<file path="config.mk">
export PLATFORM = asap7
export DESIGN_NAME = ask4_upsampler
export DESIGN_NICKNAME = d
export VERILOG_FILES = /design/src/rtl/ask4_pkg.sv /design/src/rtl/sym_fifo2.sv /design/src/rtl/ask4_upsampler.sv
export SDC_FILE = /design/constraint.sdc
export NUM_CORES = 1
export LEC_CHECK = 0
export ABC_AREA = 1
export BUFFER_PORTS_ARGS = -buffer_cell BUFx2_ASAP7_75t_R
export CORE_MARGIN = 0.5
export CORE_UTILIZATION = 55
export CORNER = TC
export CTS_BUF_LIST = BUFx4_ASAP7_75t_R
export CTS_CLUSTER_DIAMETER = 10
export DETAILED_ROUTE_END_ITERATION = 8
export HOLD_SLACK_MARGIN = 2.0
export PLACE_DENSITY = 0.79
export SETUP_SLACK_MARGIN = 20.0
export SLEW_MARGIN = 20
export SYNTH_ARGS = -nofsm -noshare
export SYNTH_HDL_FRONTEND = slang
export SYNTH_SLANG_ARGS = --single-unit
</file>
<file path="constraint.sdc">
# times in ps, capacitances in fF
create_clock -name clk -period 315 [get_ports clk]
set_clock_uncertainty 10 [all_clocks]
set_input_delay 78.75 -clock clk [delete_from_list [all_inputs] [get_ports clk]]
set_output_delay 78.75 -clock clk [all_outputs]
set_load 3 [all_outputs]
</file>
<file path="src/rtl/ask4_pkg.sv">
// Shared types and the 4-ASK level mapping for the ask4_upsampler slice.
package ask4_pkg;

  typedef logic [1:0]         sym_t;
  typedef logic signed [17:0] sample_t;

  typedef enum logic {
    IDLE = 1'b0,
    RUN  = 1'b1
  } state_t;

  localparam logic signed [19:0] SAMPLE_MAX = 20'sd131071;
  localparam logic signed [19:0] SAMPLE_MIN = -20'sd131072;

  // Gray code keeps adjacent levels one bit apart; the product is formed at 20 bits so
  // an oversized AMP clips to full scale instead of wrapping.
  function automatic sample_t map_level(input sym_t sym, input sample_t amp);
    logic signed [19:0] amp_w;
    logic signed [19:0] coef;
    logic signed [19:0] prod;
    amp_w = 20'(amp);
    case (sym)
      2'b00:   coef = -20'sd3;
      2'b01:   coef = -20'sd1;
      2'b11:   coef = 20'sd1;
      default: coef = 20'sd3;
    endcase
    prod = amp_w * coef;
    if (prod > SAMPLE_MAX) begin
      map_level = 18'sd131071;
    end else if (prod < SAMPLE_MIN) begin
      map_level = -18'sd131072;
    end else begin
      map_level = prod[17:0];
    end
  endfunction

endpackage

</file>
<file path="src/rtl/sym_fifo2.sv">
// Two-entry symbol FIFO; a pop in the same cycle frees the slot for a push when full.
module sym_fifo2
  import ask4_pkg::*;
(
  input  logic clk,
  input  logic reset,
  input  logic push,
  input  sym_t din,
  input  logic pop,
  output sym_t dout,
  output logic full,
  output logic empty
);

  sym_t       mem [2];
  logic       wptr;
  logic       rptr;
  logic [1:0] count;
  logic       do_push;
  logic       do_pop;

  assign do_pop  = pop & ~empty;
  assign do_push = push & (~full | do_pop);
  assign dout    = mem[rptr];
  assign full    = (count == 2'd2);
  assign empty   = (count == 2'd0);

  always_ff @(posedge clk or negedge reset) begin
    if (!reset) begin
      wptr  <= 1'b0;
      rptr  <= 1'b0;
      count <= 2'd0;
    end else begin
      if (do_push) wptr <= ~wptr;
      if (do_pop)  rptr <= ~rptr;
      case ({do_push, do_pop})
        2'b10:   count <= count + 2'd1;
        2'b01:   count <= count - 2'd1;
        default: count <= count;
      endcase
    end
  end

  // Storage needs no reset: the pointers and count decide what is valid.
  always_ff @(posedge clk) begin
    if (do_push) mem[wptr] <= din;
  end

endmodule

</file>
<file path="src/rtl/ask4_upsampler.sv">
// 4-ASK symbol mapper with zero-stuffing upsample by SPS.
// Define ASK4_PRBS_EN to source symbols from an internal PRBS-15 instead of sym_in.
module ask4_upsampler
  import ask4_pkg::*;
#(
  parameter int             SPS = 4,
  parameter logic signed [17:0] AMP = 18'sd32768
) (
  input  logic               clk,
  input  logic               reset,
  input  logic [1:0]         sym_in,
  input  logic               sym_valid,
  output logic               sym_ready,
  output logic signed [17:0] x_out,
  output logic               sym_strobe,
  output logic               underflow
);

  localparam int PW = (SPS > 1) ? $clog2(SPS) : 1;

  state_t        state;
  state_t        state_nxt;
  logic [PW-1:0] phase;
  logic [PW-1:0] phase_nxt;
  logic          ready_en;
  logic          push;
  logic          pop;
  logic          full;
  logic          empty;
  sym_t          din;
  sym_t          dout;

  // Holds the input side closed until the first edge after reset release.
  always_ff @(posedge clk or negedge reset) begin
    if (!reset) ready_en <= 1'b0;
    else        ready_en <= 1'b1;
  end

`ifdef ASK4_PRBS_EN
  localparam logic [14:0] PRBS_SEED = 15'h0001;
  localparam logic        UF_EN     = 1'b0;

  logic [14:0] lfsr;
  logic [14:0] lfsr_mid;
  logic [14:0] lfsr_nxt;
  logic        bit_a;
  logic        bit_b;

  // x^15 + x^14 + 1, stepped twice per symbol; the first bit generated is the symbol MSB.
  always_comb begin
    bit_a    = lfsr[14] ^ lfsr[13];
    lfsr_mid = {lfsr[13:0], bit_a};
    bit_b    = lfsr_mid[14] ^ lfsr_mid[13];
    lfsr_nxt = {lfsr_mid[13:0], bit_b};
  end

  always_ff @(posedge clk or negedge reset) begin
    if (!reset)    lfsr <= PRBS_SEED;
    else if (push) lfsr <= lfsr_nxt;
  end

  assign sym_ready = 1'b0;
  assign push      = ready_en & (~full | pop);
  assign din       = {bit_a, bit_b};
`else
  localparam logic UF_EN = 1'b1;

  assign sym_ready = ready_en & (~full | pop);
  assign push      = sym_valid & sym_ready;
  assign din       = sym_in;
`endif

  sym_fifo2 u_fifo (
    .clk   (clk),
    .reset (reset),
    .push  (push),
    .din   (din),
    .pop   (pop),
    .dout  (dout),
    .full  (full),
    .empty (empty)
  );

  assign pop = (state == RUN) && (phase == '0) && !empty;

  always_ff @(posedge clk or negedge reset) begin
    if (!reset) begin
      state <= IDLE;
      phase <= '0;
    end else begin
      state <= state_nxt;
      phase <= phase_nxt;
    end
  end

  always_comb begin
    state_nxt = state;
    phase_nxt = phase;
    case (state)
      IDLE: begin
        phase_nxt = '0;
        if (!empty) state_nxt = RUN;
      end
      RUN: begin
        if ((phase == '0) && empty) begin
          state_nxt = IDLE;
          phase_nxt = '0;
        end else if (phase == PW'(SPS - 1)) begin
          phase_nxt = '0;
        end else begin
          phase_nxt = phase + PW'(1);
        end
      end
      default: begin
        state_nxt = IDLE;
        phase_nxt = '0;
      end
    endcase
  end

  // Every non-symbol cycle emits a stuffed zero; a phase-0 slot with nothing queued flags underflow.
  always_ff @(posedge clk or negedge reset) begin
    if (!reset) begin
      x_out      <= '0;
      sym_strobe <= 1'b0;
      underflow  <= 1'b0;
    end else begin
      x_out      <= '0;
      sym_strobe <= 1'b0;
      underflow  <= 1'b0;
      if (pop) begin
        x_out      <= map_level(dout, AMP);
        sym_strobe <= 1'b1;
      end else if ((state == RUN) && (phase == '0)) begin
        underflow <= UF_EN;
      end
    end
  end

endmodule
</file>
<file path="asap7_excerpts/config.mk">
# Excerpt of asap7/config.mk
# The design's config.mk overrides what is set with ?=.
export DONT_USE_CELLS          = *x1p*_ASAP7* *xp*_ASAP7*
export DONT_USE_CELLS          += SDF* ICG*
export MIN_ROUTING_LAYER       ?= M2
export MIN_CLK_ROUTING_LAYER   ?= M4
export MAX_ROUTING_LAYER       ?= M7
</file>
<file path="asap7_excerpts/tech.lef">
# Excerpt of asap7/lef/asap7_tech_1x_201209.lef
LAYER M1
  TYPE ROUTING ;
  DIRECTION VERTICAL ;
  PITCH 0.036 ;
  WIDTH 0.018 ;
END M1
LAYER M2
  TYPE ROUTING ;
  DIRECTION HORIZONTAL ;
  WIDTH 0.018 ;
  PITCH 0.045 0.036 ;
END M2
LAYER M3
  TYPE ROUTING ;
  DIRECTION VERTICAL ;
  PITCH 0.036 ;
  WIDTH 0.018 ;
END M3
LAYER M4
  TYPE ROUTING ;
  DIRECTION HORIZONTAL ;
  PITCH 0.048 ;
  WIDTH 0.024 ;
END M4
LAYER M5
  TYPE ROUTING ;
  DIRECTION VERTICAL ;
  PITCH 0.048 ;
  WIDTH 0.024 ;
END M5
LAYER M6
  TYPE ROUTING ;
  DIRECTION HORIZONTAL ;
  PITCH 0.064 ;
  WIDTH 0.032 ;
END M6
LAYER M7
  TYPE ROUTING ;
  DIRECTION VERTICAL ;
  PITCH 0.064 ;
  WIDTH 0.032 ;
  TYPE ROUTING ;
  DIRECTION VERTICAL ;
END M7
# Excerpt of asap7/lef/asap7sc7p5t_28_R_1x_220121a.lef
SITE asap7sc7p5t
  CLASS CORE ;
  SIZE 0.054 BY 0.270 ;
END asap7sc7p5t
</file>
<file path="asap7_excerpts/setRC.tcl">
# Excerpt of asap7/setRC.tcl
# Resistance in kohm and capacitance in fF, per um of wire. Final timing uses extracted values instead.
set_layer_rc -layer M2 -resistance 4.62311E-02 -capacitance 1.84542E-01
set_layer_rc -layer M3 -resistance 3.63251E-02 -capacitance 1.53955E-01
set_layer_rc -layer M4 -resistance 2.03083E-02 -capacitance 1.89434E-01
set_layer_rc -layer M5 -resistance 1.93005E-02 -capacitance 1.71593E-01
set_layer_rc -layer M6 -resistance 1.18619E-02 -capacitance 1.76146E-01
set_layer_rc -layer M7 -resistance 1.25311E-02 -capacitance 1.47030E-01
set_wire_rc -signal -resistance 3.23151E-02 -capacitance 1.73323E-01
set_wire_rc -clock -resistance 5.13971E-02 -capacitance 1.44549E-01
</file>
<file path="asap7_excerpts/cells.lib">
/* Excerpt of the cell library that the flow read, with its values unchanged. It holds, for a
   selection of cell families, the type with the most instances after synthesis of run 1. Some cells
   of the worst setup path after layout of run 1 are included. Delay tables are given for some arcs
   of that path, cut to the rows and columns near its slews and loads. Further tables are examples,
   with their first few index points only. Units and nominal conditions, the same in each file, are
   given once. Everything else is left out. */
/* asap7/lib/NLDM/asap7sc7p5t_AO_RVT_TT_nldm_211120.lib.gz */
library (asap7sc7p5t_AO_RVT_TT_nldm_211120) {
  delay_model : table_lookup;
  capacitive_load_unit (1,ff);
  leakage_power_unit : "1pW";
  time_unit : "1ps";
  voltage_unit : "1V";
  nom_temperature : 25;
  nom_voltage : 0.7;
  operating_conditions (PVT_0P7V_25C) {
    process : 1;
    temperature : 25;
    voltage : 0.7;
  }
  lu_table_template (delay_template_7x7_x1) {
    variable_1 : input_net_transition;
    variable_2 : total_output_net_capacitance;
  }
  cell (AOI21x1_ASAP7_75t_R) {
    area : 0.11664;
    pin (Y) {
      direction : output;
      function : "(!A1 * !B) + (!A2 * !B)";
      timing () {
        related_pin : "A1";
        timing_sense : negative_unate;
        timing_type : combinational;
        cell_fall (delay_template_7x7_x1) {
          index_1 ("10, 20, 40");
          index_2 ("1.44, 2.88");
          values ( \
            "11.6793, 15.8575", \
            "14.8763, 19.2206", \
            "19.3821, 25.0564" \
          );
        }
      }
    }
    pin (A1) {
      direction : input;
      capacitance : 1.11252;
    }
    pin (A2) {
      direction : input;
      capacitance : 0.963289;
    }
    pin (B) {
      direction : input;
      capacitance : 1.13437;
    }
  }
}
/* asap7/lib/NLDM/asap7sc7p5t_INVBUF_RVT_TT_nldm_220122.lib.gz */
library (asap7sc7p5t_INVBUF_RVT_TT_nldm_211120) {
  lu_table_template (delay_template_7x7_x1) {
    variable_1 : input_net_transition;
    variable_2 : total_output_net_capacitance;
  }
  power_lut_template (power_template_7x7_x1) {
    variable_1 : input_transition_time;
    variable_2 : total_output_net_capacitance;
  }
  cell (BUFx2_ASAP7_75t_R) {
    area : 0.0729;
    leakage_power () {
      value : 136.426;
    }
    pin (Y) {
      direction : output;
      function : "A";
      internal_power () {
        related_pin : "A";
        rise_power (power_template_7x7_x1) {
          index_1 ("5, 10, 20");
          index_2 ("1.44, 2.88");
          values ( \
            "0.173793, 0.182104", \
            "0.170148, 0.177769", \
            "0.162561, 0.167426" \
          );
        }
      }
    }
    pin (A) {
      direction : input;
      capacitance : 0.534279;
    }
  }
  cell (BUFx3_ASAP7_75t_R) {
    area : 0.08748;
    pin (Y) {
      direction : output;
      function : "A";
      timing () {
        related_pin : "A";
        timing_sense : positive_unate;
        timing_type : combinational;
        cell_fall (delay_template_7x7_x1) {
          index_1 ("5, 10, 20");
          index_2 ("2.88, 5.76, 11.52");
          values ( \
            "18.8667, 22.6254, 29.2754", \
            "20.5664, 24.3236, 30.9962", \
            "24.2364, 27.9728, 34.4761" \
          );
        }
      }
    }
    pin (A) {
      direction : input;
      capacitance : 0.62959;
    }
  }
  cell (INVx1_ASAP7_75t_R) {
    area : 0.04374;
    leakage_power () {
      value : 51.1588;
    }
    pin (Y) {
      direction : output;
      function : "!A";
    }
    pin (A) {
      direction : input;
      capacitance : 0.619928;
    }
  }
}
/* asap7/lib/NLDM/asap7sc7p5t_SEQ_RVT_TT_nldm_220123.lib */
library (asap7sc7p5t_SEQ_RVT_TT_nldm_220123) {
  lu_table_template (delay_template_7x7) {
    variable_1 : input_net_transition;
    variable_2 : total_output_net_capacitance;
  }
  power_lut_template (passive_power_template_7x1) {
    variable_1 : input_transition_time;
  }
  cell (DFFASRHQNx1_ASAP7_75t_R) {
    area : 0.37908;
    leakage_power () {
      value : 288.555;
    }
    pin (QN) {
      direction : output;
      function : "IQN";
      timing () {
        related_pin : "CLK";
        timing_sense : non_unate;
        timing_type : rising_edge;
        cell_fall (delay_template_7x7) {
          index_1 ("10, 20, 40");
          index_2 ("2.88, 5.76");
          values ( \
            "68.9454, 82.3745", \
            "72.3062, 85.7377", \
            "77.9739, 91.4094" \
          );
        }
      }
    }
    pin (CLK) {
      direction : input;
      capacitance : 0.462899;
      internal_power () {
        when : "(!D * !RESETN * !SETN * !QN)";
        rise_power (passive_power_template_7x1) {
          index_1 ("5, 10");
          values ( \
            "0.267014, 0.264108" \
          );
        }
      }
    }
    pin (D) {
      direction : input;
      capacitance : 0.561679;
    }
    pin (RESETN) {
      direction : input;
      capacitance : 0.73979;
    }
    pin (SETN) {
      direction : input;
      capacitance : 1.07945;
    }
    ff (IQN,IQNN) {
      clear : "!SETN";
      clocked_on : "CLK";
      next_state : "!D";
      preset : "!RESETN";
    }
  }
}
/* asap7/lib/NLDM/asap7sc7p5t_SIMPLE_RVT_TT_nldm_211120.lib.gz */
library (asap7sc7p5t_SIMPLE_RVT_TT_nldm_211120) {
  lu_table_template (delay_template_7x7_x1) {
    variable_1 : input_net_transition;
    variable_2 : total_output_net_capacitance;
  }
  cell (NAND3x2_ASAP7_75t_R) {
    area : 0.2916;
    pin (Y) {
      direction : output;
      function : "(!A) + (!B) + (!C)";
      timing () {
        related_pin : "B";
        timing_sense : negative_unate;
        timing_type : combinational;
        cell_rise (delay_template_7x7_x1) {
          index_1 ("40, 80, 160");
          index_2 ("1.44, 2.88");
          values ( \
            "23.8288, 27.7696", \
            "32.7911, 37.8482", \
            "45.7105, 52.463" \
          );
        }
      }
    }
    pin (A) {
      direction : input;
      capacitance : 2.64384;
    }
    pin (B) {
      direction : input;
      capacitance : 2.58437;
    }
    pin (C) {
      direction : input;
      capacitance : 2.38467;
    }
  }
}
</file>
* The excerpt's cells in the synthesized netlist of run 1
** Cells by type
- BUFx2 :: count 16, area 1.166 µm²
- DFFASRHQNx1 :: count 12, area 4.549 µm²
- INVx1 :: count 12, area 0.525 µm²
- AOI21x1 :: count 3, area 0.350 µm²
- NAND3x2 :: count 1, area 0.292 µm²
- other types (20) :: count 49, area 6.065 µm²
- total :: count 93, area 12.947 µm²

* Cell delays on the worst setup path of the routed design of run 1
Loads are pin plus wire capacitance. Wire resistance can move a delay away from a plain table lookup.
** Launch
- Path type :: reg2out
- Clock arrival at the launching flip-flop :: 50.7 ps
** Arcs
- DFFASRHQNx1 :: pins CLK -> QN, transitions rise -> fall, input wire delay 0.0 ps, slew at the input 19.9 ps, load 4.49 fF, arc delay 79.4 ps, arrival at the output 130.1 ps
- NAND3x2 :: pins B -> Y, transitions fall -> rise, input wire delay 0.7 ps, slew at the input 51.3 ps, load 2.09 fF, arc delay 28.2 ps, arrival at the output 159.0 ps
- AOI21x1 :: pins A1 -> Y, transitions rise -> fall, input wire delay 0.2 ps, slew at the input 27.9 ps, load 1.54 fF, arc delay 17.0 ps, arrival at the output 176.2 ps
- BUFx3 :: pins A -> Y, transitions fall -> fall, input wire delay 0.1 ps, slew at the input 19.0 ps, load 3.15 fF, arc delay 24.1 ps, arrival at the output 200.5 ps
** At the end point
- Data arrival time :: 200.7 ps
- Required time :: 226.2 ps
- Path slack :: 25.5 ps

==> results of run 1 <==
## cell families after synthesis
group / share of synthesized area [%]
buffers and inverters: 14.19
other: 0.6757
AO/OA/AOI/OAI: 14.08
AND/OR/NAND/NOR: 23.20
flip-flops: 44.14
XOR/XNOR: 3.716
## final cells by class
class                   count  area, um^2  area share, %
clock buffers               3      0.3062          1.970
clock inverters             1     0.05832         0.3752
inverters                  14      0.6707          4.315
multi-input cells          45       5.307          34.15
flip-flops and latches     16       5.715          36.77
well taps                  34      0.9914          6.379
tie cells                  28       1.225          7.880
repair buffers             16       1.268          8.161
## power by group through the flow
stage / logic [mW] / clock network [mW] / registers (mW)
after floorplan: 0.144 / 0 / 0.133
after global placement: 0.157 / 0 / 0.135
after detailed placement: 0.159 / 0 / 0.136
after CTS: 0.176 / 0.0376 / 0.131
after global routing: 0.188 / 0.0391 / 0.133
final: 0.179 / 0.0376 / 0.131
## cell usage after synthesis
master       instances  area (um^2)
DFFASRHQNx1         12        4.549
OAI21x1              7       0.8165
NAND2x2              1       0.1458
AOI211x1             1       0.1750
AO21x1               3       0.2624
INVx1               12       0.5249
OA211x2              1       0.1166
NOR2x2               1       0.1458
BUFx2               16        1.166
AND2x2               2       0.1750
NOR2x1               9       0.7873
DFFHQNx1             4        1.166
AND3x4               1       0.2041
TIELOx1              1      0.04374
XOR2x2               2       0.3208
NOR3x1               2       0.3208
NAND3x1              2       0.3208
AOI21x1              3       0.3499
NAND2x1              7       0.6124
NAND3x2              1       0.2916
INVx4                1      0.08748
XNOR2x2              1       0.1604
INVx2                1      0.05832
OA21x2               1       0.1021
TIEHIx1              1      0.04374
## state kept, by name (all words and copies together) (netlist names), 2 cells and up
register	cells
u_fifo.count	2
u_fifo.mem	4
x_out	3
phase	2
## what timing repair did
action	4_1_cts	5_1_grt
pin swaps	2	1
setup endpoints to repair	1	1
setup buffers	5	1
resized for setup	0	1
## worst max-delay path by stage
stage                                       endpoint  slack (ps)
after floorplan           u_fifo.mem[0][0]$_DFFE_PP_          76
after global placement                     sym_ready          53
after detailed placement                   sym_ready          51
after CTS                                  sym_ready          26
after global routing                       sym_ready          19
final                                      sym_ready          26
## per-layer routing
layer,vias to the layer above,GRT usage [%]
M7,-,0
M4,10,3.218
M3,53,11.67
M1,301,-
M6,0,0
M5,0,3.316
M2,387,14.34
## metrics by stage
step | utilization, % | instances
after detailed placement | 66.36 | 147
final | 70.46 | 157
after floorplan | - | 119
after CTS | 69.99 | 156
after global routing | 70.46 | 157
after global placement | 66.36 | 147
==> metrics, run 1 <==
Levels on crit path 3; origin of the worst setup path phase[0]$_DFF_PN0_; register area share after synthesis 44.14%; RSZ-0062 raised after global routing false; critical path's largest stage delay 79 ps; first-pass GRT wire length 278 um; clk sinks 16; commonest non-fill, non-tap cell in the layout TIELOx1; Routability Congestion 0.4881; max_slew headroom 79.15%; fin crit period 289.5 ps; pin count of the biggest net entering global routing 13; Site Rows 17; Comb pwr share 51.5%; clk slew on worst S/H paths 20 ps; final max-slew violation count 0; CP required 226 ps; delay-heaviest family, CP flip-flops; hold_buf cts 0; Tcrit/Tclk final 91.89%; CTS tree built; layout cell share with drive strength beyond 1 26.83%; die area 34.23 um^2; max-cap viol count 0; arrival time worst endpoint 201 ps; clock power share 10.8%; Crit Path Max Fanout 4; HPWL Detailed 124.6 um; clock insertion delay at the later pin of the skew report 51 ps; Net Sw Power 144.6 uW; LEAKAGE 9.314 nW; count of cell types in the netlist 25; final WL 158 um; M3 wire length 76 um; nets@finish 129; M4 Routed Length 19 um; drt wl/cell 1.006 um; Final Cell Area 15.54 um^2; Setup WS pre-CTS 50.57 ps; synth warn 1; CP max stage cell DFFASRHQNx1; height of the die 5.851 um; Worst IR Drop VDD 8.524 mV; H-tree depth 1; Root Driver BUFx4; Top Layer Used M5; drt drc 0; Yosys reg bits 16; Buf/Inv on CP 1; Critical Path, Cell by Cell NAND3x2 -> AOI21x1 -> BUFx3; worst reg2reg path depth 7; Final setup violation count 0; grt ovf 0; Critical R2R Launch phase[0]$_DFF_PN0_; final worst slack 25.54 ps; worst hold slack 15.23 ps; # IOs 26; total track usage 6.513%; Starting DRT DRC Count 3; setup TNS 0 ps; commonest non-fill, non-tap cells in the layout TIELOx1, TIEHIx1, INVx1, DFFASRHQNx1; reg2reg setup slack 63 ps; Critical R2R Capture u_fifo.count[1]$_DFFE_PN0P_; vias per inst 4.783; core area 22.06 um^2; CTS max path bufs 2; Avg Inst Size Synth 0.1392 um^2; outcome finished, final reports clean; Critical Path End Type primary output; Int Pwr 202.9 uW; Via Count 751; Initial Util 58.69%; area grow syn2layout 20.05%; endpoints failing hold 0; I/O Buffers 10; synthesized area 12.95 um^2; chip width 5.851 um; critical path class register to primary output; CP startpoint kind register; switching part of the total 41.62%; vias in the first global route 709; slew at the pin closest to its max-slew limit 66.72 ps; Antenna Cells 0; Num CTS Buffers 3; DP Area 14.64 um^2; Hold WC Path Type primary input to async pin; Synth Instances 93; number of fill cells 123; Pwr Density 22360 nW/um^2; sequential share of power 37.7%; DRT Pass-1 Iters 2; Pwr Total 347.6 uW; ANT nets after route 0; M2 WL 55 um; Max Freq 3455 MHz
Power figures use the tool's default switching activity.
==> run 2, diff against run 1 <==
--- a/config.mk
+++ b/config.mk
@@ -14,6 +14,7 @@
 export CTS_CLUSTER_DIAMETER = 10
 export DETAILED_ROUTE_END_ITERATION = 8
 export HOLD_SLACK_MARGIN = 2.0
+export MAX_ROUTING_LAYER = M5
 export PLACE_DENSITY = 0.79
 export SETUP_SLACK_MARGIN = 20.0
 export SLEW_MARGIN = 20
==> metrics, run 2 (synthesized netlist as in run 1, its figures left out) <==
H-tree depth 1; max_slew headroom 78.90%; ANT nets after route 0; CTS max path bufs 2; drt drc 0; nets@finish 133; Antenna Cells 0; pin count of the biggest net entering global routing 13; Site Rows 17; Hold WC Path Type primary input to async pin; chip width 5.851 um; CP required 226 ps; Critical Path End Type primary output; I/O Buffers 10; Final setup violation count 0; height of the die 5.851 um; layout cell share with drive strength beyond 1 29.13%; final max-slew violation count 0; Critical R2R Launch u_fifo.count[0]$_DFFE_PN0P_; endpoints failing hold 0; final worst slack 26.42 ps; vias per inst 4.540; arrival time worst endpoint 200 ps; setup TNS 0 ps; commonest non-fill, non-tap cell in the layout TIELOx1; outcome finished, final reports clean; CTS tree built; Via Count 731; Routability Congestion 0.5073; area grow syn2layout 22.75%; first-pass GRT wire length 281 um; Tcrit/Tclk final 91.61%; max-cap viol count 0; RSZ-0062 raised after global routing false; Max Freq 3465 MHz; Register Area 5.715 um^2; Starting DRT DRC Count 14; CP startpoint kind register; clock insertion delay at the later pin of the skew report 51 ps; drt wl/cell 0.9938 um; number of flip-flops under the largest register name 4; final WL 160 um; slew at the pin closest to its max-slew limit 67.53 ps; Pwr Density 22500 nW/um^2; core area 22.06 um^2; commonest non-fill, non-tap cells in the layout TIELOx1, TIEHIx1, INVx1, DFFASRHQNx1, BUFx3; biggest registers after layout u_fifo.mem: 4 flops, x_out: 3 flops; total track usage 8.646%; DRT Pass-1 Iters 2; clk sinks 16; area of the multi-input gates 5.307 um^2; Top reg by flops u_fifo.mem; # IOs 26; clk slew on worst S/H paths 20 ps; critical path class register to primary output; Worst IR Drop VDD 8.288 mV; number of fill cells 120; LEAKAGE 9.813 nW; Root Driver BUFx4; die area 34.23 um^2; Setup WS pre-CTS 49.95 ps; grt ovf 0; origin of the worst setup path state$_DFF_PN0_; vias in the first global route 709; HPWL Detailed 123.8 um; Initial Util 58.69%; Crit Path Max Fanout 4; fin crit period 288.6 ps; Num CTS Buffers 3
==> run 2: repair_timing <==
| item | in CTS | in global routing |
|---|---|---|
| setup buffers | 4 | 6 |
| pin swaps | 2 | 2 |
| hold buffers | 0 | 0 |
| setup endpoints to repair | 1 | 1 |
| gates resized for setup | 1 | 0 |
==> run 2: power by group <==
part	internal [mW]	switching, mW
clock network	0.0180	0.0194
registers	0.103	0.0273
logic	0.0898	0.0999
total	0.211	0.147
==> run 2: area by class of cell <==
type,count,share of cell area (%)
timing repair buffer,20,10.18
clock buffer,3,1.927
tap,34,6.239
clock inverter,1,0.3670
multi-input combinational,45,33.39
inverter,14,4.220
tie,28,7.706
sequential,16,35.96
==> run 2: stage by stage <==
stage | hold WS [ps] | std cells | utilization (%) | power [mW] | cell area, um^2
2_1_floorplan | 40.24 | 119 | - | 0.2766 | 14.08
3_5_place_dp | 41.89 | 147 | 66.36 | 0.2949 | 14.64
6_report | 14.38 | 161 | 72.04 | 0.3576 | 15.89
5_1_grt | 14.84 | 161 | 72.04 | 0.3731 | 15.89
3_3_place_gp | 41.68 | 147 | 66.36 | 0.2919 | 14.64
4_1_cts | 14.83 | 155 | 69.66 | 0.3423 | 15.37
==> run 2: layer usage <==
layer	track usage [%]	wire length (um)	vias up
M3	11.67	72	41
M2	14.20	60	368
M1	-	-	310
M7	-	0	-
M4	3.589	18	12
M6	-	0	0
M5	3.827	8	0
==> run 2: path summary, 6_finish.rpt <==
| check | endpoint | slack [ps] | cells past startpoint |
|---|---|---|---|
| max | sym_ready | 26 | 4 |
| min | u_fifo.count[0]$_DFFE_PN0P_ | 14 | 1 |
| max reg2reg | u_fifo.count[1]$_DFFE_PN0P_ | 65 | 7 |
| min reg2reg | u_fifo.mem[0][1]$_DFFE_PP_ | 42 | 1 |
| max in group asynchronous | x_out[16]$_DFF_PN0_ | 263 | 1 |
| min in group clk | u_fifo.mem[1][0]$_DFFE_PP_ | 41 | 3 |
==> run 2: worst max-delay path, cell delays in order (launching register included) <==
cell and delay (ps):
DFFASRHQNx1 73, INVx4 16, NAND3x2 16, AOI21x1 18, BUFx3 24
